## src/rtl/pipe_ctrl_pkg.sv

```systemverilog
// Shared types and constants for the pipeline controller.
//   pipe_state_e : controller FSM states
//   pipe_ctl_t   : bundle of stall/flush/redirect flags driven to the pipeline
package pipe_ctrl_pkg;

  localparam int unsigned XLEN = 32;

  localparam logic [XLEN-1:0] ZERO_WORD     = '0;
  localparam logic            WRITE_DISABLE = 1'b0;

  typedef enum logic {
    PIPE_IDLE     = 1'b0,
    PIPE_INT_HOLD = 1'b1
  } pipe_state_e;

  typedef struct packed {
    logic pc_stall;
    logic if_id_stall;
    logic if_id_flush;
    logic id_ex_flush;
    logic jump;
  } pipe_ctl_t;

  localparam pipe_ctl_t CTL_NONE = '{default: WRITE_DISABLE};

  // Redirect: pc loads a new target, both younger stages are squashed.
  function automatic pipe_ctl_t ctl_redirect();
    pipe_ctl_t c;
    c             = CTL_NONE;
    c.jump        = 1'b1;
    c.if_id_flush = 1'b1;
    c.id_ex_flush = 1'b1;
    return c;
  endfunction

  // Bubble: front end holds, id_ex receives a NOP.
  function automatic pipe_ctl_t ctl_bubble();
    pipe_ctl_t c;
    c             = CTL_NONE;
    c.pc_stall    = 1'b1;
    c.if_id_stall = 1'b1;
    c.id_ex_flush = 1'b1;
    return c;
  endfunction

  // Drain: pc runs, both pipeline registers load NOPs.
  function automatic pipe_ctl_t ctl_drain();
    pipe_ctl_t c;
    c             = CTL_NONE;
    c.if_id_flush = 1'b1;
    c.id_ex_flush = 1'b1;
    return c;
  endfunction

endpackage

```

## src/rtl/pipe_ctrl_stall_wdt.sv

```systemverilog
// Stall watchdog: counts consecutive stall cycles (saturating) and raises a
// sticky timeout once a stall continues past WDT_LIMIT cycles.
//   clk, rst   : clock, synchronous active-high reset
//   stall_i    : pc is stalled this cycle
//   timeout_o  : sticky, registered; cleared only by rst
module stall_wdt
  import pipe_ctrl_pkg::*;
#(
  parameter int unsigned WDT_LIMIT = 255,
  parameter int unsigned WDT_W     = 8
) (
  input  logic clk,
  input  logic rst,
  input  logic stall_i,
  output logic timeout_o
);

  logic [WDT_W-1:0] cnt_q, cnt_d;
  logic             timeout_q, timeout_d;

  // Next-state: saturating increment while stalled, clear otherwise.
  always_comb begin
    cnt_d     = '0;
    timeout_d = timeout_q;
    if (stall_i) begin
      cnt_d = (cnt_q == {WDT_W{1'b1}}) ? cnt_q : cnt_q + WDT_W'(1);
      if (cnt_q == WDT_W'(WDT_LIMIT)) begin
        timeout_d = 1'b1;
      end
    end
  end

  always_ff @(posedge clk) begin
    if (rst) begin
      cnt_q     <= '0;
      timeout_q <= WRITE_DISABLE;
    end else begin
      cnt_q     <= cnt_d;
      timeout_q <= timeout_d;
    end
  end

  assign timeout_o = timeout_q;

endmodule

```

## src/rtl/pipe_ctrl.sv

```systemverilog
// Central pipeline controller for the pc -> if_id -> id_ex -> ex core.
// Arbitrates interrupt, jump, multi-cycle-unit and load-use requests and
// drives stall/flush/redirect flags with zero latency from state + inputs.
//   clk, rst          : clock, synchronous active-high reset
//   jump_flag_i/addr  : taken branch/jump from ex (pulse)
//   int_assert_i/addr : interrupt entry from clint (pulse)
//   div_busy_i        : multi-cycle unit busy (level)
//   load_use_i        : load-use hazard from id (level)
//   pc_stall_o, if_id_stall_o, if_id_flush_o, id_ex_flush_o : pipeline control
//   jump_flag_o/jump_addr_o : pc redirect (addr is 0 when flag is 0)
//   stall_timeout_o   : sticky stall watchdog flag (registered)
module pipe_ctrl
  import pipe_ctrl_pkg::*;
#(
  parameter int unsigned INT_HOLD_CYC = 2,
  parameter int unsigned WDT_LIMIT    = 255,
  parameter int unsigned WDT_W        = 8
) (
  input  logic            clk,
  input  logic            rst,
  input  logic            jump_flag_i,
  input  logic [XLEN-1:0] jump_addr_i,
  input  logic            int_assert_i,
  input  logic [XLEN-1:0] int_addr_i,
  input  logic            div_busy_i,
  input  logic            load_use_i,
  output logic            pc_stall_o,
  output logic            if_id_stall_o,
  output logic            if_id_flush_o,
  output logic            id_ex_flush_o,
  output logic            jump_flag_o,
  output logic [XLEN-1:0] jump_addr_o,
  output logic            stall_timeout_o
);

  localparam int unsigned HOLD_W = (INT_HOLD_CYC > 1) ? $clog2(INT_HOLD_CYC) : 1;

  pipe_state_e       state_q, state_d;
  logic [HOLD_W-1:0] hold_cnt_q, hold_cnt_d;
  pipe_ctl_t         ctl;
  logic [XLEN-1:0]   jump_addr;

  // State register and interrupt hold counter.
  always_ff @(posedge clk) begin
    if (rst) begin
      state_q    <= PIPE_IDLE;
      hold_cnt_q <= '0;
    end else begin
      state_q    <= state_d;
      hold_cnt_q <= hold_cnt_d;
    end
  end

  // Next state, priority arbitration and flag decode.
  // Outputs are forced quiet while rst is high so the pipeline sees no
  // spurious redirect in the reset cycle itself.
  always_comb begin
    state_d    = state_q;
    hold_cnt_d = hold_cnt_q;
    ctl        = CTL_NONE;
    jump_addr  = ZERO_WORD;
    if (!rst) begin
      unique case (state_q)
        PIPE_IDLE: begin
          if (int_assert_i) begin
            // A jump in the same cycle is dropped: the trap vector wins.
            ctl        = ctl_redirect();
            jump_addr  = int_addr_i;
            state_d    = PIPE_INT_HOLD;
            hold_cnt_d = HOLD_W'(INT_HOLD_CYC - 1);
          end else if (jump_flag_i) begin
            ctl       = ctl_redirect();
            jump_addr = jump_addr_i;
          end else if (div_busy_i || load_use_i) begin
            ctl = ctl_bubble();
          end
        end
        PIPE_INT_HOLD: begin
          // Trap entry drains the pipe; every other request is ignored.
          ctl = ctl_drain();
          if (hold_cnt_q == '0) begin
            state_d = PIPE_IDLE;
          end else begin
            hold_cnt_d = hold_cnt_q - HOLD_W'(1);
          end
        end
        default: begin
          state_d    = PIPE_IDLE;
          hold_cnt_d = '0;
        end
      endcase
    end
    // if_id cannot hold and squash at once; squash wins.
    if (ctl.if_id_flush) begin
      ctl.if_id_stall = 1'b0;
    end
  end

  assign pc_stall_o    = ctl.pc_stall;
  assign if_id_stall_o = ctl.if_id_stall;
  assign if_id_flush_o = ctl.if_id_flush;
  assign id_ex_flush_o = ctl.id_ex_flush;
  assign jump_flag_o   = ctl.jump;
  assign jump_addr_o   = jump_addr;

  stall_wdt #(
    .WDT_LIMIT (WDT_LIMIT),
    .WDT_W     (WDT_W)
  ) u_stall_wdt (
    .clk       (clk),
    .rst       (rst),
    .stall_i   (ctl.pc_stall),
    .timeout_o (stall_timeout_o)
  );

endmodule

```

## config.mk

```make
export PLATFORM = asap7
export DESIGN_NAME = pipe_ctrl
export DESIGN_NICKNAME = d
export VERILOG_FILES = /design/src/rtl/pipe_ctrl_pkg.sv /design/src/rtl/pipe_ctrl_stall_wdt.sv /design/src/rtl/pipe_ctrl.sv
export SDC_FILE = /design/constraint.sdc
export NUM_CORES = 1
export LEC_CHECK = 0
export ABC_CLOCK_PERIOD_IN_PS = 120
export BUFFER_PORTS_ARGS = -buffer_cell BUFx2_ASAP7_75t_R
export CAP_MARGIN = 40
export CORE_ASPECT_RATIO = 0.5
export CORE_MARGIN = 2
export CORE_UTILIZATION = 33
export CORNER = BC
export CTS_CLUSTER_DIAMETER = 40
export DETAILED_ROUTE_END_ITERATION = 10
export PLACE_DENSITY = 0.72
export SYNTH_ARGS = -nofsm -noshare
export SYNTH_HDL_FRONTEND = slang
export SYNTH_SLANG_ARGS = --single-unit
```

## constraint.sdc

```tcl
# times in ps, capacitances in fF
create_clock -name clk -period 120 [get_ports clk]
set_input_delay 18 -clock clk [delete_from_list [all_inputs] [get_ports clk]]
set_output_delay 18 -clock clk [all_outputs]
set_load 0.5 [all_outputs]
```

==> results of run 1 <==
[tightest hold or removal path: stages]
cell and delay (ps):
BUFx2 14, BUFx3 20, OA211x2 24
[stage by stage]
step	setup TNS, ps	instance area, um^2
after detailed placement	-1164	29.0
after global placement	-1082	29.0
final	-2552	31.0
after floorplan	-398	19.4
after CTS	-2482	30.7
after global routing	-2699	31.0
[kinds of logic after synthesis]
group	Yosys count	synth area share, %
and+or+nand+nor	89	45.1
buffers and inverters	33	13.2
DFF	11	16.9
AOI/OAI and AO/OA	45	24.8
[state kept, by name (all words and copies together), names as in the netlist]
| name | flops |
|---|---|
| hold_cnt_q | 1 |
| state_q | 1 |
| u_stall_wdt.cnt_q | 8 |
| u_stall_wdt.timeout_o | 1 |
[cell type report]
type | instances | area share (%)
well taps | 38 | 3.58
repair buffers | 144 | 40.6
clock buffers | 4 | 1.22
multi-input cells | 134 | 43.0
inverters | 7 | 1.18
flip-flops and latches | 11 | 10.4
[power groups by stage]
stage / registers, mW / logic [mW] / clock network (mW)
2_1_floorplan: 0.146 / 0.141 / 0
3_3_place_gp: 0.147 / 0.230 / 0
3_5_place_dp: 0.147 / 0.233 / 0
4_1_cts: 0.143 / 0.253 / 0.120
5_1_grt: 0.143 / 0.267 / 0.124
6_report: 0.143 / 0.258 / 0.119
[cells in the final DEF (no fill, tap or decap), drive strengths merged]
cell    Yosys  routed
OAI21       2       2
AND2        3       3
OR3         5       5
NAND2       4       4
DFFHQN     11      11
AO21        2       2
NOR2        4       4
AND4       32      32
BUF        26     148
OR2         3       3
INV         7       7
AND5        1       1
OR4         2       2
AND3       35      35
OA211       5       5
AO22        1       1
OA21       35      35
[repair_timing]
| action | 4_1_cts | 5_1_grt |
|---|---|---|
| gates resized for setup | 25 | 6 |
| pin swaps | 2 | 2 |
| setup buffers | 5 | 1 |
| cloned | 2 | 1 |
| hold buffers | 0 | 0 |
| setup endpoints to repair | 47 | 47 |
[final timing paths]
| check | slack (ps) | endpoint | depth (start not counted) |
|---|---|---|---|
| max reg2reg | -27 | u_stall_wdt.cnt_q[2] | 5 |
| min reg2reg | 46 | u_stall_wdt.timeout_o | 2 |
| max | -67 | jump_addr_o[14] | 4 |
| min | 30 | hold_cnt_q | 3 |
[layer usage]
metal,vias to the layer above,global-route usage (%),part of all wire [%]
M5,0,5.23,16
M6,0,0,0
M1,906,-,-
M2,1106,9.25,26
M7,-,0,0
M4,106,2.23,8.2
M3,182,12.9,50
==> flow_metrics.py, run 1 <==
metrics = {
    "timing": {
        "tightestPinTransition_ps": 42.7,
        "rsz0062_at_grt": "true",
        "finalMaxSlewViolations": 0,
        "fin_skew_ps": 1.19,
        "hold_slack_ps": 29.8,
        "hold_viol_final": 0,
        "fin_ws_ps": -67.1,
        "max_freq_mhz": 5340,
        "period_share_pct": 156,
        "relSlewSlack_pct": 86.7,
        "min_period_ps": 187,
        "finalSetupViolations": 47,
    },
    "drt": {
        "drt-pass1-iter-count": 3,
        "viasPerCell": 6.80,
        "dr_wl_m3_um": 361,
        "drc": 0,
        "wirelength_m2_um": 184,
        "drtAntennaViolNets": 0,
        "wl_per_cell_um": 2.13,
        "wl_m4_um": 59,
        "postRouteWirelength_um": 721,
        "drtIter0Drc": 39,
        "vias": 2300,
    },
    "pwr": {
        "p_seq_share_pct": 27.6,
        "intPower_mw": 0.371,
        "p_leak_nw": 23.6,
        "peakVddDrop_mv": 7.57,
        "clkPwrFrac_pct": 22.8,
        "p_total_mw": 0.520,
        "p_comb_share_pct": 49.6,
        "p_sw_mw": 0.149,
        "power_density_nw_per_um2": 16800,
        "swShare_pct": 28.6,
    },
    "worst_setup_path": {
        "crit_required_ps": 102,
        "path_cells": "BUFx6f -> AND4x1 -> OA21x2 -> BUFx2",
        "path_delay_family": "flip-flops",
        "crit_type": "register to output port",
        "startpoint_type": "register",
        "worst_r2r_startpoint": "state_q",
        "path_max_fanout": 29,
        "end_kind": "output port",
        "arrival_ps": 169,
        "crit_start": "state_q",
        "worst-path-buf-inv": 2,
        "critPathMaxStageDelay_ps": 48,
        "crit_slowest_cell": "DFFHQNx2",
    },
    "clock_tree": {
        "cts_buffers": 3,
        "cts_sinks": 11,
        "path_clk_slew_ps": 12,
        "clockRootBuffer": "BUFx4",
        "cts_tree": "built",
        "htree_levels": 1,
        "clock_latency_ps": 36,
        "cts_buffer_depth": 2,
    },
    "grt": {
        "grt_use_total_pct": 6.03,
        "grt_max_degree": 30,
        "overflow": 0,
        "grt_pass1_vias": 2255,
        "grt_first_pass_wirelength_um": 1080,
    },
    "die": {
        "dieArea_um2": 138,
        "die_w_um": 14.7,
        "io_pins": 108,
        "start_util_pct": 34.8,
        "floorplan.rows": 19,
        "die_y_um": 9.36,
        "fp.coreArea_um2": 54.6,
    },
    "layout": {
        "stdcell_count": 338,
        "seqCellArea_um2": 3.22,
        "area_growth_pct": 63.3,
        "final_util_pct": 56.7,
        "multi_input_area_um2": 13.3,
        "fin_nets": 371,
        "nFillCells": 287,
        "drive_gt1_share_pct": 66.7,
        "antenna_cells": 0,
    },
    "placement": {
        "post-place-cells": 327,
        "gp_congestion": 0.544,
        "dpl_worst_slack_ps": -31.4,
        "hpwl_um": 589,
        "portBuffers": 107,
    },
    "synthesis": {
        "synthesis.nets": 248,
        "ys_seq_area_share_pct": 16.9,
        "synth_top_flop_cell": "DFFHQNx1",
        "yosysWarnings": 1,
        "synthTopCellsByCount": "AND3x1 (35), OA21x2 (35), AND4x1 (32)",
        "yosys-top-cells-area": "OA21x2 (19%), AND4x1 (17%), DFFHQNx1 (17%)",
        "netlist.area_leader.share_pct": 18.8,
        "avgSynthCellArea_um2": 0.107,
        "ys_ff_latch": 11,
        "async_flop_share_pct": 0,
        "synth_top_cell_by_area": "OA21x2",
        "syn-cell-area_um2": 19.0,
        "synthDistinctLibCells": 22,
        "syn_inst": 178,
    },
    "run_status": {
        "violations": "negative setup slack",
        "status": "complete, but fails checks",
    },
    "run": {
        "maxCapViolCount": 0,
    },
    "hold_path": {
        "min_from": "int_assert_i",
        "hold_path.class": "primary input to register",
    },
}
(Power assumes the default switching activity.)
==> inputs of run 2 (changes only) <==
--- a/config.mk
+++ b/config.mk
@@ -10,11 +10,11 @@
 export CAP_MARGIN = 40
 export CORE_ASPECT_RATIO = 0.5
 export CORE_MARGIN = 2
-export CORE_UTILIZATION = 33
+export CORE_UTILIZATION = 39
 export CORNER = BC
 export CTS_CLUSTER_DIAMETER = 40
 export DETAILED_ROUTE_END_ITERATION = 10
-export PLACE_DENSITY = 0.72
+export PLACE_DENSITY = 0.79
 export SYNTH_ARGS = -nofsm -noshare
 export SYNTH_HDL_FRONTEND = slang
 export SYNTH_SLANG_ARGS = --single-unit
==> run 2 against run 1 <==
Effect of this change:
- the run still ends with negative setup slack unresolved
- clock power fell by 23%
- fmax grew 3.9%
- global-route usage increased by 0.50 points
- utilization is 8.6 points higher
- non-clock buffer count shrank 9
- design area decreased by 5.3%
- sequential power about the same
- largest power group unchanged
==> flow_metrics.py, run 2 (synthesis gave the netlist of run 1 again) <==
metrics = {
    "run_status": {
        "status": "complete, but fails checks",
        "violations": "negative setup slack",
    },
    "layout": {
        "drive_gt1_share_pct": 65.3,
        "fin_nets": 362,
        "final_cell_mix": "BUFx2 (111), OA21x2 (35), AND3x1 (35)",
        "multi_input_area_um2": 13.3,
        "antenna_cells": 0,
        "nFillCells": 259,
        "largest_register_ffs": 8,
        "max_flop_register": "u_stall_wdt.cnt_q",
        "stdcell_count": 325,
        "final_common_cell": "BUFx2",
        "area_growth_pct": 54.6,
        "seqCellArea_um2": 3.22,
    },
    "timing": {
        "max_freq_mhz": 5550,
        "finalSetupViolations": 47,
        "hold_viol_final": 0,
        "period_share_pct": 150,
        "fin_ws_ps": -60.1,
        "finalMaxSlewViolations": 0,
        "relSlewSlack_pct": 85.1,
        "tightestPinTransition_ps": 47.8,
        "min_period_ps": 180,
        "tns_ps": -2402,
        "fin_skew_ps": 1.74,
        "rsz0062_at_grt": "true",
    },
    "placement": {
        "hpwl_um": 576,
        "post-place-cells": 317,
        "portBuffers": 107,
        "gp_congestion": 0.528,
    },
    "pwr": {
        "p_total_mw": 0.471,
        "peakVddDrop_mv": 6.35,
        "power_density_nw_per_um2": 16100,
        "p_leak_nw": 21.5,
    },
    "hold_path": {
        "hold_path.class": "primary input to register",
    },
    "clock_tree": {
        "path_clk_slew_ps": 15,
        "htree_levels": 1,
        "clock_latency_ps": 30,
        "cts_buffers": 3,
        "cts_sinks": 11,
        "cts_tree": "built",
        "holdBufCountCts": 0,
        "clockRootBuffer": "BUFx2",
        "cts_buffer_depth": 2,
    },
    "grt": {
        "grt_max_degree": 39,
        "overflow": 0,
        "grt_pass1_vias": 2178,
        "grt_first_pass_wirelength_um": 1060,
        "grt_use_total_pct": 6.53,
    },
    "die": {
        "die_y_um": 8.93,
        "floorplan.rows": 17,
        "io_pins": 108,
        "fp.coreArea_um2": 44.9,
        "dieArea_um2": 124,
        "die_w_um": 13.9,
        "start_util_pct": 42.3,
    },
    "drt": {
        "wirelength_m2_um": 172,
        "drc": 0,
        "vias": 2269,
        "drt-pass1-iter-count": 4,
        "routed.top_layer": "M5",
        "wl_per_cell_um": 2.16,
        "wl_m4_um": 78,
        "postRouteWirelength_um": 701,
        "drtAntennaViolNets": 0,
        "drtIter0Drc": 58,
        "dr_wl_m3_um": 331,
        "viasPerCell": 6.98,
    },
    "run": {
        "maxCapViolCount": 0,
    },
    "worst_setup_path": {
        "path_max_fanout": 38,
        "arrival_ps": 162,
        "startpoint_type": "register",
        "crit_type": "register to output port",
        "end_kind": "output port",
        "crit_required_ps": 102,
    },
}
run 2: what timing repair did:
action                                 4_1_cts  5_1_grt
gates cloned                                 2        0
pin swaps                                    1        0
gates resized for setup                      9        0
setup endpoints to repair                   47       47
endpoints found under the hold margin        0        0
setup buffers                                2        0
run 2: metal layers:
layer | track usage, % | vias to the layer above
M7 | 0 | -
M6 | 0 | 0
M3 | 12.8 | 193
M5 | 6.14 | 0
M4 | 3.53 | 96
M2 | 10.1 | 1092
M1 | - | 888
run 2: through the flow:
step	setup slack, ps	cell area, um^2	hold WS (ps)	utilization, %
6_report	-60.1	29.3	33.1	65.4
5_1_grt	-63.8	29.3	32.4	65.4
4_1_cts	-58.6	29.3	32.0	65.4
3_5_place_dp	-27.3	28.4	45.3	63.3
3_3_place_gp	-24.2	28.4	45.3	63.3
2_1_floorplan	-18.1	19.4	43.8	-
run 2: where the power goes:
part	internal [mW]	switching [mW]	leakage, nW	total, mW
Clock	0.0442	0.0476	0.174	0.0918
Combinational	0.144	0.0925	19.5	0.237
Sequential	0.141	0.00176	1.84	0.143
run 2: cell type report:
class	instances	share of cell area, %
Multi-Input combinational cell	134	45.4
Timing Repair Buffer	135	38.0
Sequential cell	11	11.0
Tap cell	34	3.38
Inverter	7	1.24
Clock buffer	4	0.994
run 2: critical path, stage by stage (launching register included):
cell and delay [ps]:
DFFHQNx2 48, BUFx10 26, AND4x1 25, OA21x2 16
BUFx2 12
run 2: worst paths after layout:
check	from	endpoint	cells past startpoint	slack, ps
max	state_q	jump_addr_o[15]	4	-60
min	int_assert_i	hold_cnt_q	3	33
max reg2reg	state_q	u_stall_wdt.cnt_q[4]	5	-37
min reg2reg	u_stall_wdt.timeout_o	u_stall_wdt.timeout_o	2	46
==> inputs of run 3 (changes only) <==
--- a/config.mk
+++ b/config.mk
@@ -8,13 +8,15 @@
 export ABC_CLOCK_PERIOD_IN_PS = 120
 export BUFFER_PORTS_ARGS = -buffer_cell BUFx2_ASAP7_75t_R
 export CAP_MARGIN = 40
+export CELL_PAD_IN_SITES_DETAIL_PLACEMENT = 1
+export CELL_PAD_IN_SITES_GLOBAL_PLACEMENT = 1
 export CORE_ASPECT_RATIO = 0.5
 export CORE_MARGIN = 2
-export CORE_UTILIZATION = 39
+export CORE_UTILIZATION = 27
 export CORNER = BC
 export CTS_CLUSTER_DIAMETER = 40
 export DETAILED_ROUTE_END_ITERATION = 10
-export PLACE_DENSITY = 0.79
+export PLACE_DENSITY_LB_ADDON = 0.1
 export SYNTH_ARGS = -nofsm -noshare
 export SYNTH_HDL_FRONTEND = slang
 export SYNTH_SLANG_ARGS = --single-unit
==> run 3 against run 2 <==
Effect of this change:
- the flow still finishes with violations (negative setup slack)
- sequential power hardly changed
- register-to-register slack better by 6 ps
- sequential share of layout area is 0.24 points lower
- routed wire length is 6.0% higher
- global-route usage is 0.96 points lower
- clock power is 30% higher
- clock skew is 0.70 ps lower
- non-clock buffer count is 3 lower
- total power is 7.8% higher
- hold slack worse by 9.8 ps
- design area is 2.2% higher
==> flow_metrics.py, run 3 (synthesis gave the netlist of run 1 again) <==
metrics = {
    "timing": {
        "hold_viol_final": 0,
        "relSlewSlack_pct": 86.2,
        "tightestPinTransition_ps": 44.3,
        "max_freq_mhz": 5370,
        "finalMaxSlewViolations": 0,
        "finalSetupViolations": 47,
        "fin_ws_ps": -66.1,
        "fin_skew_ps": 1.03,
        "rsz0062_at_grt": "true",
        "min_period_ps": 186,
        "period_share_pct": 155,
    },
    "die": {
        "start_util_pct": 28.4,
        "fp.coreArea_um2": 66.7,
        "io_pins": 108,
        "die_w_um": 15.9,
        "dieArea_um2": 157,
        "floorplan.rows": 21,
        "die_y_um": 9.93,
    },
    "pwr": {
        "power_density_nw_per_um2": 16900,
        "p_leak_nw": 22.3,
        "peakVddDrop_mv": 4.81,
    },
    "clock_tree": {
        "htree_levels": 1,
        "cts_buffer_depth": 2,
        "holdBufCountCts": 0,
        "cts_sinks": 11,
        "path_clk_slew_ps": 12,
        "clock_latency_ps": 36,
        "clockRootBuffer": "BUFx4",
        "cts_tree": "built",
        "cts_buffers": 3,
    },
    "layout": {
        "final_cell_area_um2": 30.0,
        "antenna_cells": 0,
        "fin_nets": 359,
        "nFillCells": 510,
        "area_growth_pct": 58.0,
        "final_common_cell": "BUFx2",
        "final_cell_mix": "BUFx2 (76), BUFx3 (42), OA21x2 (35), AND3x1 (35), AND4x1 (32)",
        "multi_input_area_um2": 13.3,
        "largest_register_ffs": 8,
        "seqCellArea_um2": 3.22,
        "drive_gt1_share_pct": 64.9,
        "max_flop_register": "u_stall_wdt.cnt_q",
        "final_util_pct": 44.9,
    },
    "grt": {
        "m4_usage_pct": 5.03,
        "use_m3_pct": 10.2,
        "grt_first_pass_wirelength_um": 1120,
        "grt_max_degree": 41,
        "grt_busiest_layer": "M3",
        "globalRoutem2Util_pct": 8.23,
        "overflow": 0,
        "grt_use_total_pct": 5.57,
        "grt_pass1_vias": 2245,
    },
    "run_status": {
        "violations": "negative setup slack",
        "status": "complete, but fails checks",
    },
    "worst_setup_path": {
        "crit_start": "state_q",
        "path_cells": "BUFx10 -> AND4x1 -> OA21x2 -> BUFx3",
        "critPathMaxStageDelay_ps": 51,
        "end_kind": "output port",
        "arrival_ps": 168,
        "reg2reg_depth": 4,
        "crit_required_ps": 102,
        "crit_type": "register to output port",
        "startpoint_type": "register",
        "worst-path-stages": 4,
        "path_delay_family": "flip-flops",
        "timing.rr.end": "u_stall_wdt.cnt_q[4]",
        "worst_r2r_startpoint": "state_q",
        "path_max_fanout": 20,
        "crit_slowest_cell": "DFFHQNx2",
        "r2r_slack_ps": -31,
        "worst-path-buf-inv": 2,
        "critical_path.endpoint": "jump_addr_o[13]",
    },
    "hold_path": {
        "hold_path.class": "primary input to register",
        "holdPathStages": 4,
    },
    "drt": {
        "viasPerCell": 6.81,
        "drc": 0,
        "drt-pass1-iter-count": 4,
        "vias": 2248,
        "drtAntennaViolNets": 0,
        "wl_per_cell_um": 2.25,
        "postRouteWirelength_um": 743,
        "drtIter0Drc": 37,
    },
    "placement": {
        "hpwl_um": 615,
        "placed_cell_area_um2": 28.7,
        "portBuffers": 107,
        "gp_congestion": 0.535,
    },
    "run": {
        "maxCapViolCount": 0,
    },
}
[run 3: per-stage QoR]
| step | worst slack, ps | hold WS (ps) | cells | power [mW] | TNS (ps) |
|---|---|---|---|---|---|
| 2_1_floorplan | -18.1 | 43.8 | 178 | 0.287 | -398 |
| 5_1_grt | -70.5 | 24.1 | 330 | 0.526 | -2777 |
| 6_report | -66.1 | 23.3 | 330 | 0.508 | -2584 |
| 3_3_place_gp | -25.5 | 45.3 | 324 | 0.377 | -1043 |
| 4_1_cts | -65.6 | 21.2 | 329 | 0.507 | -2499 |
| 3_5_place_dp | -26.8 | 45.5 | 324 | 0.379 | -1077 |
[run 3: worst min path at each step]
stage                                      from                     to  slack, ps
after global routing                        rst                state_q         24
after floorplan            u_stall_wdt.cnt_q[3]   u_stall_wdt.cnt_q[3]         44
after CTS                                   rst                state_q         21
after detailed placement  u_stall_wdt.timeout_o  u_stall_wdt.timeout_o         45
final                                       rst                state_q         23
after global placement    u_stall_wdt.timeout_o  u_stall_wdt.timeout_o         45
[run 3: per-layer routing]
| metal | up-vias | routed length [um] |
|---|---|---|
| M1 | 882 | - |
| M2 | 1122 | 206 |
| M3 | 151 | 324 |
| M4 | 91 | 111 |
| M5 | 2 | 101 |
| M6 | 0 | 0 |
| M7 | - | 0 |
[run 3: worst min-delay path, cell delays in order]
cell    delay, ps
BUFx2          10
INVx1           9
BUFx6f         16
AND2x2         15
[run 3: timing repair]
item / in CTS / in global routing
resized for setup: 33 / 6
pin swaps: 34 / 3
setup buffers: 1 / 0
cloned: 0 / 1
setup endpoints to repair: 47 / 47
[run 3: area by class of cell]
| type | count | area share [%] |
|---|---|---|
| Clock buffer | 4 | 1.26 |
| Multi-Input combinational cell | 134 | 44.4 |
| Inverter | 7 | 1.22 |
| Sequential cell | 11 | 10.7 |
| Tap cell | 42 | 4.09 |
| Timing Repair Buffer | 132 | 38.3 |
[run 3: report_power, final]
group	total [mW]	internal, mW	switching (mW)	leakage [nW]
Clock	0.119	0.0702	0.0483	0.272
Sequential	0.144	0.141	0.00234	1.84
Combinational	0.246	0.152	0.0937	20.2
